==> src/rtl/fdc_disk_sequencer.sv <==
// rtl/fdc_disk_sequencer.sv - FDC disk-side back end: request decode, host transactions, sector byte streaming
// Optional feature macro: SEEK_DELAY_EN (per-drive track registers and timed seek steps)
module fdc_disk_sequencer #(
  parameter int          SECTOR_BYTES = 512,
  parameter logic [23:0] TIMEOUT      = 24'hFFFFFF,
  parameter logic [15:0] SEEK_DELAY   = 16'd4000
) (
  input  logic        clk,
  input  logic        rst_n,
  input  logic [31:0] disk_sr,
  output logic [31:0] disk_cr,
  output logic [7:0]  disk_data_in,
  output logic        disk_data_clkin,
  input  logic [7:0]  disk_data_out,
  output logic        disk_data_clkout,
  input  logic [1:0]  disk_present,
  output logic        host_req,
  output logic [1:0]  host_op,
  output logic        host_drive,
  output logic        host_head,
  output logic [6:0]  host_track,
  output logic [7:0]  host_sector,
  input  logic        host_ack,
  input  logic        host_err,
  input  logic        host_wp,
  input  logic [7:0]  host_sectid,
  input  logic [7:0]  host_rd_data,
  input  logic        host_rd_valid,
  output logic        host_rd_ready,
  output logic [7:0]  host_wr_data,
  output logic        host_wr_valid,
  input  logic        host_wr_ready
);

  localparam logic [3:0] S_IDLE      = 4'd0;
  localparam logic [3:0] S_HDR       = 4'd1;
  localparam logic [3:0] S_RD_STREAM = 4'd2;
  localparam logic [3:0] S_RD_PAD    = 4'd3;
  localparam logic [3:0] S_WR_PULL   = 4'd4;
  localparam logic [3:0] S_WR_CAP    = 4'd5;
  localparam logic [3:0] S_WR_HOLD   = 4'd6;
  localparam logic [3:0] S_DONE_HOLD = 4'd7;
  localparam logic [3:0] S_SEEK_WAIT = 4'd8;

  localparam logic [1:0] OP_SEEK   = 2'd0;
  localparam logic [1:0] OP_READID = 2'd1;
  localparam logic [1:0] OP_READ   = 2'd2;
  localparam logic [1:0] OP_WRITE  = 2'd3;

  localparam logic [9:0] LAST_BYTE = 10'(SECTOR_BYTES - 1);

  logic [3:0]  state;
  logic [1:0]  op;
  logic        drive;
  logic        head;
  logic [6:0]  track;
  logic [7:0]  sector;
  logic [7:0]  sectid;
  logic        err_f;
  logic        wperr_f;
  logic [9:0]  byte_cnt;
  logic [23:0] tmo_cnt;
  logic        rd_strobe;
  logic [7:0]  rd_byte;
  logic [7:0]  wr_byte;
  logic        wr_valid;

  logic [1:0]  req_op;
  logic [1:0]  req_bits;
  logic        req_drive;
  logic        req_head;
  logic        req_any;
  logic        tmo_hit;
  logic        last_byte;
  logic        in_done;

  logic        unused_sr;
  assign unused_sr = ^{disk_sr[31:26], disk_sr[19]};

`ifdef SEEK_DELAY_EN
  logic [6:0]  cur_track [2];
  logic [6:0]  seek_dist;
  logic [22:0] seek_cnt;
  assign seek_dist = (track >= cur_track[drive]) ? (track - cur_track[drive])
                                                 : (cur_track[drive] - track);
`else
  logic        unused_seek_delay;
  assign unused_seek_delay = ^SEEK_DELAY;
`endif

  // Request decode: seek > readid > read > write; read header keeps the FDC's bit-14 overlap
  always_comb begin
    req_op   = OP_WRITE;
    req_bits = disk_sr[21:20];
    if (|disk_sr[25:24]) begin
      req_op   = OP_SEEK;
      req_bits = disk_sr[25:24];
    end else if (|disk_sr[23:22]) begin
      req_op   = OP_READID;
      req_bits = disk_sr[23:22];
    end else if (|disk_sr[18:17]) begin
      req_op   = OP_READ;
      req_bits = disk_sr[18:17];
    end
    req_drive = ~req_bits[0];
    req_head  = (req_op == OP_READ) ? disk_sr[14] : disk_sr[15];
  end

  assign req_any   = |{disk_sr[25:20], disk_sr[18:17]};
  assign tmo_hit   = (tmo_cnt == 24'd0);
  assign last_byte = (byte_cnt == LAST_BYTE);
  assign in_done   = (state == S_DONE_HOLD);

  assign host_req         = (state == S_HDR);
  assign host_op          = op;
  assign host_drive       = drive;
  assign host_head        = head;
  assign host_track       = track;
  assign host_sector      = sector;
  assign host_rd_ready    = (state == S_RD_STREAM);
  assign host_wr_data     = wr_byte;
  assign host_wr_valid    = wr_valid;
  assign disk_data_in     = rd_byte;
  assign disk_data_clkin  = rd_strobe;
  assign disk_data_clkout = (state == S_WR_PULL);

  assign disk_cr = {in_done ? sectid : 8'h00, 8'h00, 7'h00, in_done & head, 1'b0, disk_present,
                    in_done && (op != OP_SEEK), in_done & err_f, in_done & wperr_f,
                    (in_done && (op == OP_SEEK)) ? {drive, ~drive} : 2'b00};

  // Command sequencer: header handshake, byte streaming, timeout recovery, completion hold
  always_ff @(posedge clk or negedge rst_n) begin
    if (!rst_n) begin
      state     <= S_IDLE;
      op        <= OP_SEEK;
      drive     <= 1'b0;
      head      <= 1'b0;
      track     <= 7'd0;
      sector    <= 8'd0;
      sectid    <= 8'd0;
      err_f     <= 1'b0;
      wperr_f   <= 1'b0;
      byte_cnt  <= 10'd0;
      tmo_cnt   <= 24'd0;
      rd_strobe <= 1'b0;
      rd_byte   <= 8'd0;
      wr_byte   <= 8'd0;
      wr_valid  <= 1'b0;
`ifdef SEEK_DELAY_EN
      cur_track[0] <= 7'd0;
      cur_track[1] <= 7'd0;
      seek_cnt     <= 23'd0;
`endif
    end else begin
      rd_strobe <= 1'b0;
      case (state)
        S_IDLE: begin
          if (!disk_sr[16] && req_any) begin
            op       <= req_op;
            drive    <= req_drive;
            head     <= req_head;
            track    <= disk_sr[14:8];
            sector   <= disk_sr[7:0];
            sectid   <= 8'd0;
            byte_cnt <= 10'd0;
            tmo_cnt  <= TIMEOUT;
            if (!disk_present[req_drive]) begin
              err_f <= 1'b1;
              state <= S_DONE_HOLD;
            end else begin
              state <= S_HDR;
            end
          end
        end
        S_HDR: begin
          if (host_ack) begin
            sectid  <= host_sectid;
            err_f   <= host_err;
            tmo_cnt <= TIMEOUT;
            case (op)
              OP_SEEK: begin
`ifdef SEEK_DELAY_EN
                seek_cnt         <= 23'(seek_dist) * 23'(SEEK_DELAY);
                cur_track[drive] <= track;
                state            <= S_SEEK_WAIT;
`else
                state <= S_DONE_HOLD;
`endif
              end
              OP_READID: state <= S_DONE_HOLD;
              OP_READ:   state <= host_err ? S_DONE_HOLD : S_RD_STREAM;
              default: begin
                if (host_wp) begin
                  err_f   <= 1'b1;
                  wperr_f <= 1'b1;
                  state   <= S_DONE_HOLD;
                end else begin
                  state <= S_WR_PULL;
                end
              end
            endcase
          end else if (tmo_hit) begin
            err_f <= 1'b1;
            state <= (op == OP_READ) ? S_RD_PAD : S_DONE_HOLD;
          end else begin
            tmo_cnt <= tmo_cnt - 24'd1;
          end
        end
        S_RD_STREAM: begin
          if (host_rd_valid) begin
            rd_byte   <= host_rd_data;
            rd_strobe <= 1'b1;
            tmo_cnt   <= TIMEOUT;
            if (byte_cnt != 10'h3FF) byte_cnt <= byte_cnt + 10'd1;
            if (last_byte) state <= S_DONE_HOLD;
          end else if (tmo_hit) begin
            err_f <= 1'b1;
            state <= S_RD_PAD;
          end else begin
            tmo_cnt <= tmo_cnt - 24'd1;
          end
        end
        S_RD_PAD: begin
          // Fill the rest of the FDC read FIFO so it never waits on a short sector
          rd_byte   <= 8'hE5;
          rd_strobe <= 1'b1;
          if (byte_cnt != 10'h3FF) byte_cnt <= byte_cnt + 10'd1;
          if (last_byte) state <= S_DONE_HOLD;
        end
        S_WR_PULL: begin
          tmo_cnt <= TIMEOUT;
          state   <= S_WR_CAP;
        end
        S_WR_CAP: begin
          wr_byte  <= disk_data_out;
          wr_valid <= 1'b1;
          state    <= S_WR_HOLD;
        end
        S_WR_HOLD: begin
          if (host_wr_ready) begin
            wr_valid <= 1'b0;
            tmo_cnt  <= TIMEOUT;
            if (byte_cnt != 10'h3FF) byte_cnt <= byte_cnt + 10'd1;
            state <= last_byte ? S_DONE_HOLD : S_WR_PULL;
          end else if (tmo_hit) begin
            wr_valid <= 1'b0;
            err_f    <= 1'b1;
            state    <= S_DONE_HOLD;
          end else begin
            tmo_cnt <= tmo_cnt - 24'd1;
          end
        end
`ifdef SEEK_DELAY_EN
        S_SEEK_WAIT: begin
          if (seek_cnt <= 23'd1) state <= S_DONE_HOLD;
          else seek_cnt <= seek_cnt - 23'd1;
        end
`endif
        S_DONE_HOLD: begin
          if (!req_any && disk_sr[16]) begin
            err_f   <= 1'b0;
            wperr_f <= 1'b0;
            state   <= S_IDLE;
          end
        end
        default: state <= S_IDLE;
      endcase
    end
  end

endmodule

==> config.mk <==
export PLATFORM = asap7
export DESIGN_NAME = fdc_disk_sequencer
export DESIGN_NICKNAME = d
export VERILOG_FILES = /design/src/rtl/fdc_disk_sequencer.sv
export SDC_FILE = /design/constraint.sdc
export NUM_CORES = 1
export LEC_CHECK = 0
export BUFFER_PORTS_ARGS = -buffer_cell BUFx3_ASAP7_75t_R
export CAP_MARGIN = 20
export CORE_ASPECT_RATIO = 1.2
export CORE_UTILIZATION = 49
export CORNER = BC
export DETAILED_ROUTE_END_ITERATION = 8
export PLACE_DENSITY = 0.78
export REMOVE_ABC_BUFFERS = 1
export SLEW_MARGIN = 20
export SYNTH_ARGS = -nofsm -noshare
export SYNTH_HDL_FRONTEND = slang
export SYNTH_SLANG_ARGS = --single-unit
==> constraint.sdc <==
# times in ps, capacitances in fF
create_clock -name clk -period 200 [get_ports clk]
set_input_delay 20 -clock clk [delete_from_list [all_inputs] [get_ports clk]]
set_output_delay 20 -clock clk [all_outputs]
set_load 1 [all_outputs]
==> metrics.cfg, run 1 <==
[floorplanning]
dieWidth_um = 12.91
die-area_um2 = 195.0
initial_core_util_pct = 49.79
core_um2 = 140.7
placementRows = 48
io-pin-count = 137
floorplan.die.height_um = 15.10

[clocking]
clk_pin_slew_ps = 21
htreeDepth = 3
cts_inserted_buffers = 9
clock_latency_ps = 49
cts.sinks = 84
clockRootBuffer = BUFx4
cts.path.max_buffers = 2
cts_tree = built

[detailed_routing]
vias = 6096
antenna_left = 0
first_pass_iters = 4
wl_per_cell_um = 1.783
drt_wl_total_um = 1724
drc = 0
drt_iter0_markers = 92
viasPerCell = 6.304

[critical_path]
cpMaxStageDelayCell = DFFASRHQNx1
reg2reg_depth = 7
r2r_setup_slack_ps = -18
arrival_ps = 202
cp-start-kind = flop
critPathBufInv = 4
cp_max_fo = 4
crit_type = reg2out
crit_top_cell = BUFx3
crit_path_end_kind = output port
cpPeakStageDelay_ps = 49
r2r_start = state[2]
cp_top_family = buffers and inverters
reg2reg_to = byte_cnt[3]
path_cells = BUFx3 -> OR3x2 -> BUFx6f -> INVx4 -> AND4x1 -> BUFx3
critPathRequiredTime_ps = 180

[sta]
setup_tns_ps = -565.8
period_share_pct = 111.2
max_freq_mhz = 4496
setup_viol = 52
slew_headroom_pct = 69.91
skew_ps = 3.674
maxSlewViolCount = 0
setup_ws_ps = -22.40
worst_slew_pin_slew_ps = 96.29
min_period_ps = 222.4
finalHoldViolCount = 0
rsz0062_at_grt = yes

[layout]
nFillCells = 632
finalNetCount = 931
fin_util_pct = 72.34
area_growth_pct = 45.28
antenna_cells = 0
layout-drive-gt1-share_pct = 46.15

[placement]
place_congestion = 0.5669
dp_hpwl_um = 1234
buffer_ports.inserted = 113

[power]
power_density_mw_per_mm2 = 28720
p_leak_nw = 60.10
ir_worst_vdd_v = 0.01297

[grt]
grt_pass1_vias = 5997
grt.overflow.total = 0
grt_pass1_wl_um = 2761
grt_max_degree = 37
grt_usage_pct = 10.80

[min_path]
min_from = disk_sr[11]
holdPathStages = 4
hold-path-endpoint = host_track[3]
hold_class = in2reg

[logic_synthesis]
yosys-top-cells-count = 84 x DFFASRHQNx1, 75 x INVx1, 55 x AO21x1
ys_ff_latch = 84
netlist_instances = 513
ys_async_sr_fraction_pct = 100.0
yosysTopAreaCell = DFFASRHQNx1
syn_avg_cell_area_um2 = 0.1365
ys_top_cells_by_area = DFFASRHQNx1 45%, AO21x1 6.9%, INVx1 4.7%
yosysUniqueCellTypes = 40
yosysSeqAreaShare_pct = 45.46
synthFlopType = DFFASRHQNx1
yosysMostFrequentCell = DFFASRHQNx1
ys_warn_count = 1
yosys.area.top_type_share_pct = 45.46
syn_area_um2 = 70.04

[run_status]
violations = negative setup slack
status = finished, violations left

[run]
max-cap-violations = 0

==> registers in the layout, summed over array words and instances (netlist names), 2 cells and up <==
signal,flops
tmo_cnt,24
host_wr_data,8
host_track,7
byte_cnt,10
sectid,8
host_sector,8
state,3
host_op,2
disk_data_in,8
==> worst max-delay path by stage <==
stage | from | to | depth (start not counted)
2_1_floorplan | state[1] | tmo_cnt[2] | 6
3_3_place_gp | byte_cnt[6] | byte_cnt[3] | 6
3_5_place_dp | byte_cnt[6] | byte_cnt[3] | 6
4_1_cts | state[0] | disk_cr[1] | 6
5_1_grt | state[0] | disk_cr[1] | 6
6_report | state[0] | disk_cr[1] | 6
==> where the power goes <==
group / total (mW) / internal, mW / switching, mW
combinational: 1.69 / 0.930 / 0.759
sequential: 0.862 / 0.760 / 0.102
clock: 0.372 / 0.137 / 0.235
==> layout make-up <==
class	count	area (µm²)	area share [%]
Clock inverter	5	0.4374	0.4299
Inverter	75	3.412	3.353
Timing Repair Buffer	283	25.08	24.65
Tie cell	100	4.374	4.299
Multi-Input combinational cell	313	32.75	32.18
Tap cell	96	2.799	2.751
Clock buffer	11	1.064	1.046
Sequential cell	84	31.84	31.29
==> worst register-to-register path: cells and delay by family (launching register included) <==
family          cells  stage delay [ps]
flops               1               48
simple gates        3               79
compound gates      1               19
buf+inv             2               37
xor+xnor            1               22
==> placed cells by master, fill, tap and decap left out, types with 9 or more instances in the layout <==
cell type / n
BUFx3: 192
DFFASRHQNx1: 84
TIEHIx1: 84
INVx1: 71
BUFx2: 70
AO21x1: 55
NOR2x1: 31
AND2x2: 30
AND3x1: 23
BUFx6f: 22
AND4x1: 19
NAND2x1: 18
OA21x2: 17
OR3x1: 17
AOI21x1: 16
TIELOx1: 16
BUFx4: 9
==> cells by family (layout without fill, tap and decap cells) <==
group / Yosys count / count (layout) / share of synthesized area (%)
other: 2 / 100 / 0.1249
xor gates and xnor gates: 12 / 12 / 2.831
DFF: 84 / 84 / 45.46
AOI/OAI and AO/OA: 119 / 120 / 17.78
and+or+nand+nor: 181 / 181 / 24.46
buffers and inverters: 115 / 374 / 9.346
==> metrics by stage <==
| step | hold slack [ps] | worst slack (ps) | total power, mW | area, µm² | cells |
|---|---|---|---|---|---|
| 6_report | 3.428 | -22.40 | 2.922 | 101.8 | 967 |
| 5_1_grt | 2.076 | -28.32 | 3.008 | 101.8 | 967 |
| 4_1_cts | 3.018 | -23.35 | 2.805 | 100.0 | 955 |
| 3_5_place_dp | 30.96 | -13.16 | 2.300 | 91.24 | 857 |
| 3_3_place_gp | 30.76 | -10.88 | 2.279 | 91.24 | 857 |
| 2_1_floorplan | 3.097 | -66.23 | 1.703 | 71.06 | 571 |
==> timing repair <==
item / CTS / global route
gates cloned: 3 / 0
setup endpoints to repair: 36 / 82
setup buffers: 12 / 15
endpoints found under the hold margin: 73 / 0
pin swaps: 7 / 19
gates resized for setup: 29 / 21
hold buffers: 68 / 0
==> metal layers <==
layer  GRT usage (%)  wire (µm)  vias to the layer above  part of all wire (%)
M7                 0          0                        -                     0
M6                 0          0                        0                     0
M5             3.466         78                        0                   4.5
M4             3.786        174                       95                    10
M3             24.32        945                      442                    55
M2             20.77        526                     3259                    31
M1                 -          -                     2300                     -
No activity file was read; power rests on OpenSTA's default activity.
==> inputs of run 2 (changes only) <==
Settings changed: ABC_AREA from default to 1, CORE_UTILIZATION 49 to 50, MAX_ROUTING_LAYER from default to M5.
==> run 2 against run 1 <==
  * The run still ends with negative setup slack unresolved
  * Critical endpoint is now tmo_cnt[14]
  * Combinational power is 47% higher
  * Critical path depth is 5 higher
  * Global-route usage is 2.7 points higher
  * Die area is 8.8% higher
  * Sequential cell count stayed put
  * Final cell count is 11% higher
==> metrics.cfg, run 2 <==
[layout]
fin_util_pct = 72.43
layout_common_cells = 201 x BUFx3, 84 x INVx1, 84 x NOR2x1, 84 x DFFASRHQNx1, 84 x TIEHIx1
layout-drive-gt1-share_pct = 39.47
antenna_cells = 0
finalNonFillerCells = 1078
area_growth_pct = 41.34
nFillCells = 720
final_area_um2 = 111.4
reg.largest.list = tmo_cnt: 24 flops, byte_cnt: 10 flops
finalNetCount = 1038
top_register = tmo_cnt
final_common_cell = BUFx3
largest_register_ffs = 24

[clocking]
cts.sinks = 84
clock_latency_ps = 49
cts_tree = built
htreeDepth = 3
cts.path.max_buffers = 2
clk_pin_slew_ps = 21
cts_inserted_buffers = 9
clockRootBuffer = BUFx4

[logic_synthesis]
yosys.area.top_type_share_pct = 40.40
yosysUniqueCellTypes = 37
ys_top_cells_by_area = DFFASRHQNx1 40%, NOR2x1 10%, NAND2x1 7.2%
syn_area_um2 = 78.82
yosys-top-cells-count = 91 x INVx1, 91 x NOR2x1, 84 x DFFASRHQNx1
yosysSeqAreaShare_pct = 40.40
synthFlopType = DFFASRHQNx1
ys_ff_latch = 84
yosysTopAreaCell = DFFASRHQNx1
ys_warn_count = 1
syn_avg_cell_area_um2 = 0.1292
netlist_instances = 610
ys_async_sr_fraction_pct = 100.0

[placement]
dp_hpwl_um = 1336
place_congestion = 0.5860
pre_cts_ws_ps = -7.048
buffer_ports.inserted = 113
placed_area_um2 = 100.3
dpl.cell_count = 969

[critical_path]
arrival_ps = 255
cp-start-kind = flop
crit_type = reg2reg
crit_top_cell = BUFx6f
path_cells = BUFx6f -> BUFx6f -> INVx8 -> AND3x4 -> BUFx3 -> AO21x1 -> NAND2x1 -> NAND2x2 -> BUFx6f -> BUFx6f -> NAND3x1
cpMaxStageDelayCell = DFFASRHQNx1
crit_path_end_kind = flop
critPathRequiredTime_ps = 235
cpPeakStageDelay_ps = 45
cp_max_fo = 7

[floorplanning]
core_um2 = 153.8
io-pin-count = 137
placementRows = 50
dieWidth_um = 13.46
die-area_um2 = 212.1
floorplan.die.height_um = 15.75
initial_core_util_pct = 51.24

[grt]
grt_usage_pct = 13.50
grt_pass1_wl_um = 2873
grt_pass1_vias = 6355
grt_max_degree = 39
grt.overflow.total = 0

[sta]
max_freq_mhz = 4532
min_period_ps = 220.6
worst_slew_pin_slew_ps = 80.99
skew_ps = 3.446
period_share_pct = 110.3
slew_headroom_pct = 74.69
rsz0062_at_grt = yes
maxSlewViolCount = 0
setup_ws_ps = -20.63
finalHoldViolCount = 0
setup_viol = 62

[detailed_routing]
first_pass_iters = 3
antenna_left = 0
viasPerCell = 5.937
vias = 6400
wl_per_cell_um = 1.661
drt_wl_total_um = 1791
drc = 0
drt_iter0_markers = 132

[run]
max-cap-violations = 0

[min_path]
hold_class = in2reg

[power]
p_leak_nw = 63.56
power_density_mw_per_mm2 = 35090
ir_worst_vdd_v = 0.01043

[run_status]
status = finished, violations left
violations = negative setup slack

run 2: cell types whose count changed after synthesis, sizes merged, moves of 16 or more:
cell	previous run	this run
NOR2	35	95
NAND2	24	72
OAI21	4	34
INV	75	98
AND2	32	11
AND4	21	3
OR3	19	3
run 2: final timing paths:
path / slack, ps / startpoint / end / depth (start not counted)
worst max-delay path: -21 / state[0] / tmo_cnt[14] / 11
worst min-delay path: 2 / disk_present[1] / err_f / 5
worst max register to register: -21 / state[0] / tmo_cnt[14] / 11
worst min register to register: 38 / byte_cnt[3] / byte_cnt[3] / 1
max in group asynchronous: 161 / rst_n / tmo_cnt[4] / 4
min in group asynchronous: 3 / rst_n / host_op[0] / 4
run 2: cell type report:
type                    count  area (µm²)  area share (%)
multi-input cells         387       39.54           35.49
flip-flops and latches     84       31.84           28.58
repair buffers            292       26.14           23.47
inverters                  98       4.666           4.188
tie cells                 100       4.374           3.926
well taps                 100       2.916           2.617
clock buffers              10       1.094          0.9815
clock inverters             6      0.7727          0.6936
repair inverters            1     0.05832         0.05235
run 2: repair_timing:
action,4_1_cts,5_1_grt
resized for setup,36,17
endpoints found under the hold margin,68,4
setup buffers,11,8
hold buffers,65,4
pin swaps,12,10
cloned,3,2
setup endpoints to repair,75,80
run 2: stage by stage:
stage | setup TNS (ps) | hold WS [ps] | total power, mW
after floorplan | -5175 | 3.097 | 2.424
after global placement | -76.82 | 26.75 | 3.173
after detailed placement | -136.6 | 27.22 | 3.207
after CTS | -709.0 | 0.06560 | 3.796
after global routing | -1315 | 0.2187 | 4.044
final | -861.7 | 2.465 | 3.909
run 2: metal layers:
layer	wire length, µm	GRT usage, %
M6	0	-
M2	579	20.52
M4	138	2.518
M5	87	3.202
M3	985	23.78
M7	0	-
run 2: worst max-delay path: cells and delay by family, from the launching register on:
family,cells,cell delay (ps)
AO/OA/AOI/OAI,1,18
AND/OR/NAND/NOR,4,58
buffers and inverters,6,81
flip-flops,1,45
run 2: report_power, final:
part	total [mW]	internal [mW]	switching, mW
clock	0.399	0.152	0.247
sequential	1.03	0.877	0.154
combinational	2.48	1.23	1.25
total	3.91	2.26	1.65
run 2: cell families after synthesis:
group | Yosys count | synth area share [%]
simple gates | 241 | 29.60
compound gates | 141 | 18.28
buf+inv | 137 | 10.60
flops | 84 | 40.40
xor+xnor | 5 | 1.017
other cells | 2 | 0.1110
==> inputs of run 3 (changes only) <==
--- a/config.mk
+++ b/config.mk
@@ -7,3 +7,2 @@
 export LEC_CHECK = 0
-export ABC_AREA = 1
 export BUFFER_PORTS_ARGS = -buffer_cell BUFx3_ASAP7_75t_R
@@ -11,3 +10,3 @@
 export CORE_ASPECT_RATIO = 1.2
-export CORE_UTILIZATION = 50
+export CORE_UTILIZATION = 49
 export CORNER = BC
==> constraint.sdc (replaced) <==
# times in ps, capacitances in fF
create_clock -name clk -period 200 [get_ports clk]
set_input_delay 0 -clock clk [delete_from_list [all_inputs] [get_ports clk]]
set_output_delay 0 -clock clk [all_outputs]
set_load 1 [all_outputs]
==> run 3 against run 2 <==
  * The flow still finishes with violations (negative setup slack)
  * Routed wire length up 10%
  * Combinational power down 32%
  * Power down 24%
  * Clock skew up 0.71 ps
  * Via count up 2.7%
  * Non-clock buffer count up 62
  * Setup slack better by 0.86 ps
==> metrics.cfg, run 3 (synthesis results as in run 1) <==
[clocking]
clk_pin_slew_ps = 18
cts_tree = built
clock_latency_ps = 49
cts_inserted_buffers = 9
clockRootBuffer = BUFx4
htreeDepth = 3
cts.sinks = 84
cts.path.max_buffers = 2

[critical_path]
cp_max_fo = 6
cpMaxStageDelayCell = DFFASRHQNx1
crit_type = reg2reg
crit_path_end_kind = flop
cpPeakStageDelay_ps = 53
cp-start-kind = flop
path_cells = BUFx3 -> BUFx3 -> OA211x2 -> OA33x2 -> AND3x4 -> XNOR2x2 -> AND2x2
crit_top_cell = BUFx3
arrival_ps = 255
critPathRequiredTime_ps = 236
r2r_setup_slack_ps = -20

[detailed_routing]
drt_wl_total_um = 1977
drc = 0
viasPerCell = 6.329
vias = 6570
antenna_left = 0
first_pass_iters = 4
wl_per_cell_um = 1.905
drt_iter0_markers = 106

[placement]
pre_cts_ws_ps = -6.973
dpl.cell_count = 845
place_congestion = 0.6159
dp_hpwl_um = 1189
placed_area_um2 = 90.02
buffer_ports.inserted = 113

[run_status]
status = finished, violations left
violations = negative setup slack

[run]
max-cap-violations = 0

[sta]
holdWs_ps = 1.450
slew_headroom_pct = 48.70
rsz0062_at_grt = yes
maxSlewViolCount = 0
setup_tns_ps = -496.7
worst_slew_pin_slew_ps = 164.2
period_share_pct = 109.9
setup_ws_ps = -19.77
setup_viol = 48
max_freq_mhz = 4550
finalHoldViolCount = 0
skew_ps = 4.152
min_period_ps = 219.8

[layout]
fin_util_pct = 75.90
final_area_um2 = 106.8
reg.largest.list = tmo_cnt: 24 flops, byte_cnt: 10 flops
largest_register_ffs = 24
area_growth_pct = 52.44
top_register = tmo_cnt
layout_common_cells = 177 x BUFx3, 156 x BUFx2, 84 x DFFASRHQNx1, 84 x TIEHIx1, 73 x INVx1
finalNonFillerCells = 1038
final_common_cell = BUFx3
antenna_cells = 0
finalNetCount = 1003
layout-drive-gt1-share_pct = 49.68

[floorplanning]
placementRows = 48
core_um2 = 140.7
floorplan.die.height_um = 15.10
initial_core_util_pct = 49.79
dieWidth_um = 12.91
io-pin-count = 137
die-area_um2 = 195.0

[min_path]
hold_class = in2reg

[grt]
grt_pass1_vias = 6363
grt_max_degree = 46
grt.overflow.total = 0
grt_pass1_wl_um = 3015
grt_usage_pct = 15.60

[power]
ir_worst_vdd_v = 0.01270
finalPower_mw = 2.955
power_density_mw_per_mm2 = 27670
p_leak_nw = 62.38

## run 3: worst paths after layout
| check | to | start | depth (start not counted) |
|---|---|---|---|
| hold / removal | disk_data_in[0] | host_rd_data[0] | 5 |
| setup reg to reg | byte_cnt[3] | state[2] | 7 |
| setup / recovery | byte_cnt[3] | state[2] | 7 |
| min in group asynchronous | tmo_cnt[23] | rst_n | 6 |
| hold reg to reg | tmo_cnt[23] | tmo_cnt[23] | 1 |
| max in group asynchronous | host_track[1] | rst_n | 5 |
## run 3: area by class of cell
cell class / instances / area [µm²]
clock buffer: 12 / 1.400
fill: 544 / 33.90
tie: 100 / 4.374
timing repair buffer: 354 / 29.96
inverter: 75 / 3.353
multi-input combinational: 314 / 32.79
tap: 96 / 2.799
sequential: 84 / 31.84
clock inverter: 3 / 0.2479
## run 3: per-layer routing
layer	wire, µm	global-route usage (%)
M2	571	23.16
M4	211	3.313
M5	89	3.466
M3	1105	27.82
M6	0	-
M7	0	-
## run 3: repair_timing
action                                 in CTS  in global routing
setup endpoints to repair                  42                 70
endpoints found under the hold margin      92                  1
gates resized for setup                    28                 16
setup buffers                              11                  6
hold buffers                              154                  1
pin swaps                                  13                 18
gates cloned                                4                  2
## run 3: report_power, final
part / switching (mW) / internal [mW] / leakage [nW]
Sequential: 0.107 / 0.761 / 9.64
Combinational: 0.766 / 0.918 / 51.5
Clock: 0.224 / 0.179 / 1.29
## run 3: critical path, delay by kind of cell (launching register included)
kind / cells / cell delay, ps
AND/OR/NAND/NOR: 2 / 38
XOR/XNOR: 1 / 22
buffers and inverters: 2 / 36
flip-flops: 1 / 53
AO/OA/AOI/OAI: 2 / 58
